--- config.mk ---
export PLATFORM = ihp-sg13g2
export DESIGN_NAME = rgb_sinp
export DESIGN_NICKNAME = d
export VERILOG_FILES = /design/src/rtl/rgb_pkg.sv /design/src/rtl/rgb_sinp_sync.sv /design/src/rtl/rgb_sinp.sv
export SDC_FILE = /design/constraint.sdc
export NUM_CORES = 1
export LEC_CHECK = 0
export ABC_CLOCK_PERIOD_IN_PS = 1800
export BUFFER_PORTS_ARGS = -buffer_cell sg13g2_buf_4
export CORE_MARGIN = 24
export CORE_UTILIZATION = 60
export CTS_BUF_LIST = sg13g2_buf_8
export CTS_CLUSTER_DIAMETER = 60
export DETAILED_ROUTE_END_ITERATION = 16
export PLACE_DENSITY_LB_ADDON = 0.1
export SLEW_MARGIN = 20
export SYNTH_ARGS = -nofsm -noshare
export SYNTH_HDL_FRONTEND = slang
export SYNTH_SLANG_ARGS = --single-unit
--- constraint.sdc ---
create_clock -name clk -period 1.8 [get_ports clk]
set_clock_uncertainty 0.05 [all_clocks]
set_input_delay 0.36 -clock clk [delete_from_list [all_inputs] [get_ports clk]]
set_output_delay 0.36 -clock clk [all_outputs]
set_load 0.05 [all_outputs]
--- src/rtl/rgb_pkg.sv ---
// Shared definitions for the WS2812b serial-in decoder and the RGBW serial-out stage:
// FIFO word layout, status bytes, decoder state encoding and word builders.
package rgb_pkg;

    localparam int unsigned WORD_W        = 32;
    localparam int unsigned BITS_PER_WORD = 24;

    localparam int unsigned BIT_VALID     = 31;
    localparam int unsigned BIT_STR_RST   = 30;
    localparam int unsigned BIT_PARTIAL   = 29;
    localparam int unsigned G_MSB         = 23;
    localparam int unsigned G_LSB         = 16;
    localparam int unsigned R_MSB         = 15;
    localparam int unsigned R_LSB         = 8;
    localparam int unsigned B_MSB         = 7;
    localparam int unsigned B_LSB         = 0;

    localparam logic [7:0] STATUS_DATA    = 8'h80;
    localparam logic [7:0] STATUS_STR_RST = 8'hC0;

    localparam int unsigned STATE_W       = 2;
    localparam logic [STATE_W-1:0] ST_IDLE_LOW  = 2'd0;
    localparam logic [STATE_W-1:0] ST_MEAS_HIGH = 2'd1;
    localparam logic [STATE_W-1:0] ST_ERR_HIGH  = 2'd2;
    localparam logic [STATE_W-1:0] ST_MEAS_LOW  = 2'd3;

    typedef enum logic [STATE_W-1:0] {
        IDLE_LOW  = ST_IDLE_LOW,
        MEAS_HIGH = ST_MEAS_HIGH,
        ERR_HIGH  = ST_ERR_HIGH,
        MEAS_LOW  = ST_MEAS_LOW
    } sinp_state_e;

    // Colour word: status byte, then G, R, B.
    function automatic logic [WORD_W-1:0] data_word(input logic [BITS_PER_WORD-1:0] grb);
        logic [WORD_W-1:0] w;
        w = {STATUS_DATA, 24'h0};
        w[G_MSB:G_LSB] = grb[23:16];
        w[R_MSB:R_LSB] = grb[15:8];
        w[B_MSB:B_LSB] = grb[7:0];
        return w;
    endfunction

    // Stream-reset word; partial flags that some bits were pending when the gap hit.
    function automatic logic [WORD_W-1:0] str_rst_word(input logic partial);
        logic [WORD_W-1:0] w;
        w = {STATUS_STR_RST, 24'h0};
        w[BIT_PARTIAL] = partial;
        return w;
    endfunction

endpackage

--- src/rtl/rgb_sinp_sync.sv ---
// Two-flop synchronizer for the asynchronous serial input, with rise/fall detection
// on the synchronized level.
module rgb_sinp_sync (
    input  logic clk,
    input  logic rst,
    input  logic in_async,
    output logic sig_s,
    output logic rise_c,
    output logic fall_c
);

    logic meta_q, meta_d;
    logic sync_q, sync_d;
    logic prev_q, prev_d;

    always_comb begin
        meta_d = in_async;
        sync_d = meta_q;
        prev_d = sync_q;
    end

    always_ff @(posedge clk) begin
        if (rst) begin
            meta_q <= 1'b0;
            sync_q <= 1'b0;
            prev_q <= 1'b0;
        end else begin
            meta_q <= meta_d;
            sync_q <= sync_d;
            prev_q <= prev_d;
        end
    end

    assign sig_s  = sync_q;
    assign rise_c = sync_q & ~prev_q;
    assign fall_c = ~sync_q & prev_q;

endmodule

--- src/rtl/rgb_sinp.sv ---
// WS2812b serial-in decoder: measures high/low times of the synchronized input,
// assembles 24-bit G-R-B words and writes colour / stream-reset words to a FIFO.
// Optional statistics counters are enabled with `define RGB_SINP_STATS_EN.
module rgb_sinp
    import rgb_pkg::*;
#(
    parameter int unsigned T_HIGH_MIN   = 8,
    parameter int unsigned T_BIT_THRESH = 58,
    parameter int unsigned T_HIGH_MAX   = 144,
    parameter int unsigned STR_RST      = 4800,
    parameter int unsigned COUNTER_MAX  = 5000
) (
    input  logic              clk,
    input  logic              rst,
    input  logic              in_sig,
    input  logic              in_wr_fifo_full,
    output logic              out_wr_fifo_en,
    output logic [WORD_W-1:0] out_wr_fifo_data,
    output logic              out_err,
    output logic              out_overflow
`ifdef RGB_SINP_STATS_EN
    ,
    output logic [15:0]       out_word_cnt,
    output logic [7:0]        out_drop_cnt
`endif
);

    localparam int unsigned CNT_W  = $clog2(COUNTER_MAX + 1);
    localparam int unsigned BCNT_W = $clog2(BITS_PER_WORD + 1);

    localparam logic [CNT_W-1:0]  CNT_SAT      = CNT_W'(COUNTER_MAX);
    localparam logic [CNT_W-1:0]  CNT_HIGH_MIN = CNT_W'(T_HIGH_MIN);
    localparam logic [CNT_W-1:0]  CNT_BIT_ONE  = CNT_W'(T_BIT_THRESH);
    localparam logic [CNT_W-1:0]  CNT_HIGH_MAX = CNT_W'(T_HIGH_MAX);
    localparam logic [CNT_W-1:0]  CNT_STR_RST  = CNT_W'(STR_RST);
    localparam logic [CNT_W-1:0]  CNT_ONE      = CNT_W'(1);
    localparam logic [BCNT_W-1:0] BCNT_LAST    = BCNT_W'(BITS_PER_WORD - 1);

    logic sig_s, rise_c, fall_c;

    rgb_sinp_sync u_sync (
        .clk      (clk),
        .rst      (rst),
        .in_async (in_sig),
        .sig_s    (sig_s),
        .rise_c   (rise_c),
        .fall_c   (fall_c)
    );

    sinp_state_e               state_q, state_d;
    logic [CNT_W-1:0]          cnt_q, cnt_d;
    logic [BCNT_W-1:0]         bit_cnt_q, bit_cnt_d;
    logic [BITS_PER_WORD-1:0]  shift_q, shift_d;
    logic                      armed_q, armed_d;
    logic                      wr_en_q, wr_en_d;
    logic [WORD_W-1:0]         wr_data_q, wr_data_d;
    logic                      err_q, err_d;
    logic                      ovf_q, ovf_d;

    logic                      emit_c;
    logic [WORD_W-1:0]         emit_word_c;
    logic                      bit_c;
    logic [CNT_W-1:0]          cnt_inc_c;

    assign cnt_inc_c = (cnt_q == CNT_SAT) ? cnt_q : cnt_q + CNT_ONE;

    always_comb begin
        state_d     = state_q;
        cnt_d       = cnt_q;
        bit_cnt_d   = bit_cnt_q;
        shift_d     = shift_q;
        armed_d     = armed_q;
        err_d       = err_q;
        ovf_d       = ovf_q;
        wr_en_d     = 1'b0;
        wr_data_d   = wr_data_q;
        emit_c      = 1'b0;
        emit_word_c = '0;
        bit_c       = 1'b0;

        case (state_q)
            IDLE_LOW: begin
                if (rise_c) begin
                    cnt_d   = CNT_ONE;
                    state_d = MEAS_HIGH;
                end
            end
            MEAS_HIGH: begin
                if (fall_c) begin
                    cnt_d   = CNT_ONE;
                    state_d = MEAS_LOW;
                    // Pulses shorter than the glitch floor leave the word untouched.
                    if (cnt_q >= CNT_HIGH_MIN) begin
                        bit_c   = (cnt_q >= CNT_BIT_ONE);
                        shift_d = {shift_q[BITS_PER_WORD-2:0], bit_c};
                        armed_d = 1'b1;
                        if (bit_cnt_q == BCNT_LAST) begin
                            emit_c      = 1'b1;
                            emit_word_c = data_word(shift_d);
                            bit_cnt_d   = '0;
                        end else begin
                            bit_cnt_d = bit_cnt_q + BCNT_W'(1);
                        end
                    end
                end else if (cnt_q >= CNT_HIGH_MAX) begin
                    err_d     = 1'b1;
                    bit_cnt_d = '0;
                    state_d   = ERR_HIGH;
                end else begin
                    cnt_d = cnt_inc_c;
                end
            end
            ERR_HIGH: begin
                if (!sig_s) begin
                    cnt_d   = CNT_ONE;
                    state_d = MEAS_LOW;
                end
            end
            MEAS_LOW: begin
                if (rise_c) begin
                    cnt_d   = CNT_ONE;
                    state_d = MEAS_HIGH;
                end else if (cnt_q == CNT_STR_RST) begin
                    if (armed_q) begin
                        emit_c      = 1'b1;
                        emit_word_c = str_rst_word(bit_cnt_q != '0);
                    end
                    bit_cnt_d = '0;
                    armed_d   = 1'b0;
                    state_d   = IDLE_LOW;
                end else begin
                    cnt_d = cnt_inc_c;
                end
            end
            default: state_d = IDLE_LOW;
        endcase

        // A full FIFO drops the word for good; decoding carries on regardless.
        if (emit_c) begin
            if (in_wr_fifo_full) begin
                ovf_d = 1'b1;
            end else begin
                wr_en_d   = 1'b1;
                wr_data_d = emit_word_c;
            end
        end
    end

    always_ff @(posedge clk) begin
        if (rst) begin
            state_q   <= IDLE_LOW;
            cnt_q     <= '0;
            bit_cnt_q <= '0;
            shift_q   <= '0;
            armed_q   <= 1'b0;
            wr_en_q   <= 1'b0;
            wr_data_q <= '0;
            err_q     <= 1'b0;
            ovf_q     <= 1'b0;
        end else begin
            state_q   <= state_d;
            cnt_q     <= cnt_d;
            bit_cnt_q <= bit_cnt_d;
            shift_q   <= shift_d;
            armed_q   <= armed_d;
            wr_en_q   <= wr_en_d;
            wr_data_q <= wr_data_d;
            err_q     <= err_d;
            ovf_q     <= ovf_d;
        end
    end

    assign out_wr_fifo_en   = wr_en_q;
    assign out_wr_fifo_data = wr_data_q;
    assign out_err          = err_q;
    assign out_overflow     = ovf_q;

`ifdef RGB_SINP_STATS_EN
    logic [15:0] word_cnt_q, word_cnt_d;
    logic [7:0]  drop_cnt_q, drop_cnt_d;

    // Written words wrap; dropped words saturate.
    always_comb begin
        word_cnt_d = word_cnt_q;
        drop_cnt_d = drop_cnt_q;
        if (emit_c) begin
            if (in_wr_fifo_full) begin
                if (drop_cnt_q != 8'hFF) drop_cnt_d = drop_cnt_q + 8'd1;
            end else begin
                word_cnt_d = word_cnt_q + 16'd1;
            end
        end
    end

    always_ff @(posedge clk) begin
        if (rst) begin
            word_cnt_q <= '0;
            drop_cnt_q <= '0;
        end else begin
            word_cnt_q <= word_cnt_d;
            drop_cnt_q <= drop_cnt_d;
        end
    end

    assign out_word_cnt = word_cnt_q;
    assign out_drop_cnt = drop_cnt_q;
`endif

endmodule

==> out/metrics.cfg, run 1 <==
[logic_synthesis]
synth_mux_area_share_pct=0.5284
yosysSeqAreaShare_pct=54.93
synth.top_cell.area_share_pct=54.93
ys_seq_elements=77
synth_area_leader_cell=dfrbpq_1
synth.cell_area_sq_um=6868
synth_comb_area_leader=simple AND/OR/NAND/NOR gates
yosys.area_share.simple_pct=25.58
post_synth_main_area_contributors=dfrbpq_1 (55%), nand2_1 (12%), o21ai_1 (5.8%)
synth-xor-area-share_pct=0
yosys_warnings=1
synth_cells=419
synth_compound_area_share_pct=12.62
synth_cell_types=33
synth_ff_type=dfrbpq_1
syn_area_per_cell_sq_um=16.39

[cts]
root_buffer=buf_8
tritoncts=done
cts_setup_buffers=0
clock_latency_ns=0.22
clkSinkCount=77
cts_buffer_depth=2
hold_buffers=0
cts_max_level=4
cts_buffers=17
path_clk_slew_ns=0.03
postCtsResizedCells=0

[drt]
vias=3170
drtIter0Drc=299
first_pass_iters=4
wl_metal3_microns=4796
avgRoutedWirePerCell_microns=21.10
ant_nets=0
via_per_inst=5.681
wl_metal2_microns=6607
drc_errors=0
dr_wl_metal4_microns=369
wl_microns=11770

[timing]
drv_fanout=1
period_share_pct=86.42
worst_pin_slew_ns=0.3358
relSlewSlack_pct=86.61
fmax_mhz=642.8
maxSlewViolCount=0
finalSetupTns_ns=0
min_period_ns=1.556
grt_setup_unrepaired=no
hold_slack_ns=0.2174
finalSetupViolCount=0
finalHoldViolCount=0

[global_routing]
grt_max_degree=17
grt_pass1_wl_microns=19300
gr-total-overflow=0
antenna_found_initial=0
grt_usage_pct=7.066
grt_pass1_vias=3145

[placement]
hpwl_microns=8931
gp_congestion=0.4888
io_buffers=33
dp.cells=538

[cells_and_area]
drive_gt1_share_pct=10.57
stdcell_count=558
antennaDiodeCount=0
area.growth.synth_to_final_pct=20.24
layout.nets=561
nFillCells=468

[floorplanning]
start_util_pct=63.15
io-pin-count=39
fp.coreArea_sq_um=10880
die_h_microns=155.0
die_w_microns=155.0
fp-row-count=27
nWellTaps=0
die-area_sq_um=24020

[power]
clockPowerShare_pct=31.6
power.share.sequential_pct=65.6
ir_drop_v=0.005244
p_int_mw=3.042
switching_share_pct=14.33
p_comb_share_pct=2.8
p_per_area_nw_per_um2=430.0
cellLeakagePower_nw=211.6
switchingPower_mw=0.5090

[critical_path]
path_class=register to register
cp_max_fo=8
end_kind=register
startpoint_type=register
arrival_ns=1.59
crit_required_ns=1.84

[min_path]
hp-class=register to register

[status]
violations=fanout limit
status=finished with violations

[job]
cap_violations=0

-- cells by family after synthesis --
group | count (synthesis)
and+or+nand+nor | 206
AOI/OAI and AO/OA | 91
DFF | 77
buffers and inverters | 41
muxes | 2
other | 2
-- synth_stat cells, drive strengths merged, types with 7 or more instances --
master	instances
a21oi	33
nand2b	10
nor3	7
inv	14
nor2b	11
and2	7
a22oi	8
dfrbpq	77
nand2	111
nor2	19
o21ai	44
nand3	13
buf	27
or3	7
-- layer usage --
metal	vias up	track usage, %	share of wire, %
Metal2	1421	19.09	56
Metal3	85	10.09	41
Metal4	0	0.1521	3.1
Metal5	-	0	0
Metal1	1664	-	-
-- registers in the layout, indices dropped and copies added (netlist names) --
| register | flops |
|---|---|
| out_wr_fifo_en | 1 |
| armed_q | 1 |
| shift_q | 23 |
| u_sync.meta_q | 1 |
| bit_cnt_q | 5 |
| u_sync.prev_q | 1 |
| out_err | 1 |
| out_wr_fifo_data | 27 |
| out_overflow | 1 |
| u_sync.sig_s | 1 |
| cnt_q | 13 |
| state_q | 2 |
-- power groups by stage --
stage | registers (mW) | logic, mW | clock network [mW]
floorplan | 2.35 | 0.0764 | 0
detailed placement | 2.35 | 0.0941 | 0
global placement | 2.35 | 0.0929 | 0
CTS | 2.33 | 0.0946 | 1.14
global route | 2.33 | 0.112 | 1.22
finish | 2.33 | 0.100 | 1.12
-- critical path: stages, from the launching register on --
cell	delay, ns
dfrbpq_1	0.23
nand3_1	0.14
or4_1	0.24
nand3b_1	0.22
nor2_2	0.21
buf_2	0.18
nand2_1	0.09
o21ai_1	0.06
-- through the flow --
stage                     util (%)  area (sq um)  total power [mW]  worst slack, ns
after CTS                    75.93          8257             3.567           0.2592
after detailed placement     72.09          7840             2.444           0.2952
after global routing         75.93          8257             3.660          0.07497
final                        75.93          8257             3.551           0.2444
after floorplan                  -          7448             2.425           0.4778
after global placement       72.09          7840             2.442           0.3346
-- cells in the final DEF, fill, tap and decap left out, drive strengths merged --
master and instances:
a21oi 33, or2 2, dfrbpq 77, nor4 3, o21ai 44, or4 3, buf 83, and3 2
a221oi 2, tiehi 77, nor3 7, nand2b 10, nand3b 4, mux2 2, tielo 5, a22oi 8
nand3 13, a21o 4, nor2 19, or3 7, nand2 111, inv 17, nor2b 11, and4 2
nand4 5, and2 7
-- final timing paths --
| path | startpoint | endpoint | slack, ns | cells past startpoint |
|---|---|---|---|---|
| setup / recovery | bit_cnt_q[0] | out_wr_fifo_data[10] | 0.24 | 7 |
| setup reg to reg | bit_cnt_q[0] | out_wr_fifo_data[10] | 0.24 | 7 |
| hold reg to reg | u_sync.meta_q | u_sync.sig_s | 0.22 | 1 |
| hold / removal | u_sync.meta_q | u_sync.sig_s | 0.22 | 1 |
-- layout make-up --
| type | count | area, sq um | share of cell area [%] |
|---|---|---|---|
| inverters | 14 | 76.20 | 0.9229 |
| tie cells | 82 | 595.1 | 7.207 |
| flip-flops and latches | 77 | 3772 | 45.68 |
| multi-input cells | 299 | 2660 | 32.21 |
| clock buffers | 17 | 401.0 | 4.856 |
| repair buffers | 66 | 736.6 | 8.921 |
| clock inverters | 3 | 16.33 | 0.1978 |
(Power assumes the default switching activity.)
==> run 2: changes to the inputs <==
--- a/config.mk
+++ b/config.mk
@@ -7,7 +7,6 @@
 export LEC_CHECK = 0
 export ABC_CLOCK_PERIOD_IN_PS = 1800
 export BUFFER_PORTS_ARGS = -buffer_cell sg13g2_buf_4
-export CORE_MARGIN = 24
 export CORE_UTILIZATION = 60
 export CTS_BUF_LIST = sg13g2_buf_8
 export CTS_CLUSTER_DIAMETER = 60
==> run 2 against run 1 <==
  * Largest power group unchanged
  * First-iteration DRC count fell by 1.7%
  * Count of clock-buffer cells in the layout did not move
  * Flip-flop and latch count unchanged
  * Wire length down 3.6%
  * The flow still finishes with violations (fanout limit)
  * Sequential share of layout area up 0.091 points
  * Die area down 16%
  * Critical endpoint is now out_wr_fifo_data[9]
  * Worst setup slack improved by 0.024 ns
  * Design area down 0.20%
  * Utilization decreased by 0.15 points
==> out/metrics.cfg, run 2 (synthesis gave the netlist of run 1 again) <==
[drt]
dr_wl_metal4_microns=423  ; was 369 microns
drc_errors=0  ; unchanged
vias=3061  ; was 3170
wl_microns=11350  ; was 11770 microns
drtIter0Drc=294  ; was 299
wl_metal3_microns=4557  ; was 4796 microns
first_pass_iters=4  ; unchanged
avgRoutedWirePerCell_microns=20.41  ; was 21.10 microns
wl_metal2_microns=6366  ; was 6607 microns
via_per_inst=5.505  ; was 5.681
ant_nets=0  ; unchanged

[critical_path]
crit_required_ns=1.83  ; was 1.84 ns
r2r_slack_ns=0.27  ; was 0.24 ns
arrival_ns=1.57  ; was 1.59 ns
end_kind=register  ; unchanged
cp_max_fo=8  ; unchanged
reg2reg_from=u_sync.sig_s  ; was bit_cnt_q[0]
path_class=register to register  ; unchanged
worstReg2RegEnd=out_wr_fifo_data[9]  ; was out_wr_fifo_data[10]
startpoint_type=register  ; unchanged
r2r_cells=7  ; unchanged

[cts]
clkSinkCount=77  ; unchanged
hold_buffers=0  ; unchanged
cts_max_level=4  ; unchanged
root_buffer=buf_8  ; unchanged
cts_buffers=17  ; unchanged
clock_latency_ns=0.22  ; about the same
cts_buffer_depth=2  ; unchanged
cts_setup_buffers=0  ; unchanged
postCtsResizedCells=0  ; unchanged
tritoncts=done  ; unchanged
path_clk_slew_ns=0.03  ; about the same

[timing]
period_share_pct=85.10  ; was 86.42%
layout_setup_ws_ns=0.2683  ; was 0.2444 ns
worst_pin_slew_ns=0.3536  ; was 0.3358 ns
grt_setup_unrepaired=no  ; unchanged
fmax_mhz=652.9  ; was 642.8 MHz
maxSlewViolCount=0  ; unchanged
finalSetupViolCount=0  ; unchanged
finalSetupTns_ns=0  ; unchanged
min_period_ns=1.532  ; was 1.556 ns
drv_fanout=1  ; unchanged
finalHoldViolCount=0  ; unchanged
relSlewSlack_pct=85.90  ; was 86.61%

[status]
status=finished with violations  ; unchanged
violations=fanout limit  ; unchanged

[floorplanning]
fp-row-count=27  ; unchanged
fp.coreArea_sq_um=10880  ; unchanged
die_h_microns=142.0  ; was 155.0 microns
die-area_sq_um=20160  ; was 24020 sq um
nWellTaps=0  ; unchanged
die_w_microns=142.0  ; was 155.0 microns
start_util_pct=63.15  ; unchanged
io-pin-count=39  ; unchanged

[power]
cellLeakagePower_nw=206.5  ; was 211.6 nW
p_per_area_nw_per_um2=431.5  ; was 430.0 nW/um^2
ir_drop_v=0.01377  ; was 0.005244 V

[cells_and_area]
drive_gt1_share_pct=10.43  ; was 10.57%
layout_common_cells=nand2_1 (111), dfrbpq_1 (77), tiehi (77), o21ai_1 (44)  ; unchanged
layout.nets=559  ; was 561
area.growth.synth_to_final_pct=20.00  ; was 20.24%
stdcell_count=556  ; was 558
final_common_cell=nand2_1  ; unchanged
antennaDiodeCount=0  ; unchanged
largest_reg_flops=27  ; unchanged

[min_path]
min_to=u_sync.sig_s  ; unchanged
hold_start=u_sync.meta_q  ; unchanged
worstHoldPathCells=1  ; unchanged
hp-class=register to register  ; unchanged

[placement]
dp.cells=536  ; was 538
hpwl_microns=8633  ; was 8931 microns
pre_cts_slack_ns=0.2925  ; was 0.2952 ns
io_buffers=33  ; unchanged
gp_congestion=0.4701  ; was 0.4888

[global_routing]
grt_max_degree=17  ; unchanged
grt_usage_pct=8.303  ; was 7.066%
gr-total-overflow=0  ; unchanged
antenna_found_initial=0  ; unchanged
grt_pass1_wl_microns=18960  ; was 19300 microns
grt_pass1_vias=3065  ; was 3145

[job]
cap_violations=0  ; unchanged

==> run 2: cell count changes in the layout (fill, tap and decap cells not counted) <==
cell,previous run,this run
buf_1,31,30
buf_2,1,0
==> run 2: area by class of cell <==
type,instances,area (sq um)
Timing Repair Buffer,64,720.3
Inverter,14,76.20
Tie cell,82,595.1
Sequential cell,77,3772
Multi-Input combinational cell,299,2660
Fill cell,495,2635
Clock buffer,17,401.0
Clock inverter,3,16.33
==> run 2: per-layer routing <==
metal | GRT usage (%) | part of all wire, %
Metal5 | 0 | 0
Metal3 | 11.95 | 40
Metal2 | 22.10 | 56
Metal4 | 0.3692 | 3.7
==> run 2: per-stage QoR <==
step                total power, mW  area (sq um)  hold WS [ns]  util [%]
floorplan                     2.425          7448        0.1964         -
global placement              2.442          7824        0.2047     71.94
detailed placement            2.444          7824        0.2131     71.94
CTS                           3.572          8241        0.2236     75.78
global route                  3.659          8241        0.2092     75.78
finish                        3.556          8241        0.2176     75.78
==> run 2: worst max-delay path by stage <==
| stage | cells after the start | end | from | slack, ns |
|---|---|---|---|---|
| 6_report | 7 | out_wr_fifo_data[9] | u_sync.sig_s | 0.27 |
| 5_1_grt | 7 | out_wr_fifo_data[8] | bit_cnt_q[0] | 0.11 |
| 4_1_cts | 7 | out_wr_fifo_data[9] | u_sync.sig_s | 0.27 |
| 3_5_place_dp | 7 | out_wr_fifo_data[6] | u_sync.sig_s | 0.29 |
| 3_3_place_gp | 7 | out_wr_fifo_data[7] | cnt_q[4] | 0.36 |
| 2_1_floorplan | 7 | cnt_q[8] | rst | 0.48 |
==> run 2: report_power, final <==
group / internal, mW / total, mW / switching (mW)
logic: 0.0271 / 0.0992 / 0.0721
clock network: 0.691 / 1.13 / 0.437
registers: 2.32 / 2.33 / 0.00484
total: 3.04 / 3.56 / 0.514
==> run 2: critical path, stage by stage, from the launching register on <==
cell      delay (ns)
dfrbpq_1        0.22
nand2b_2        0.15
or4_1           0.23
nand3b_1        0.20
nor2_2          0.18
buf_1           0.19
nand2_1         0.10
o21ai_1         0.06
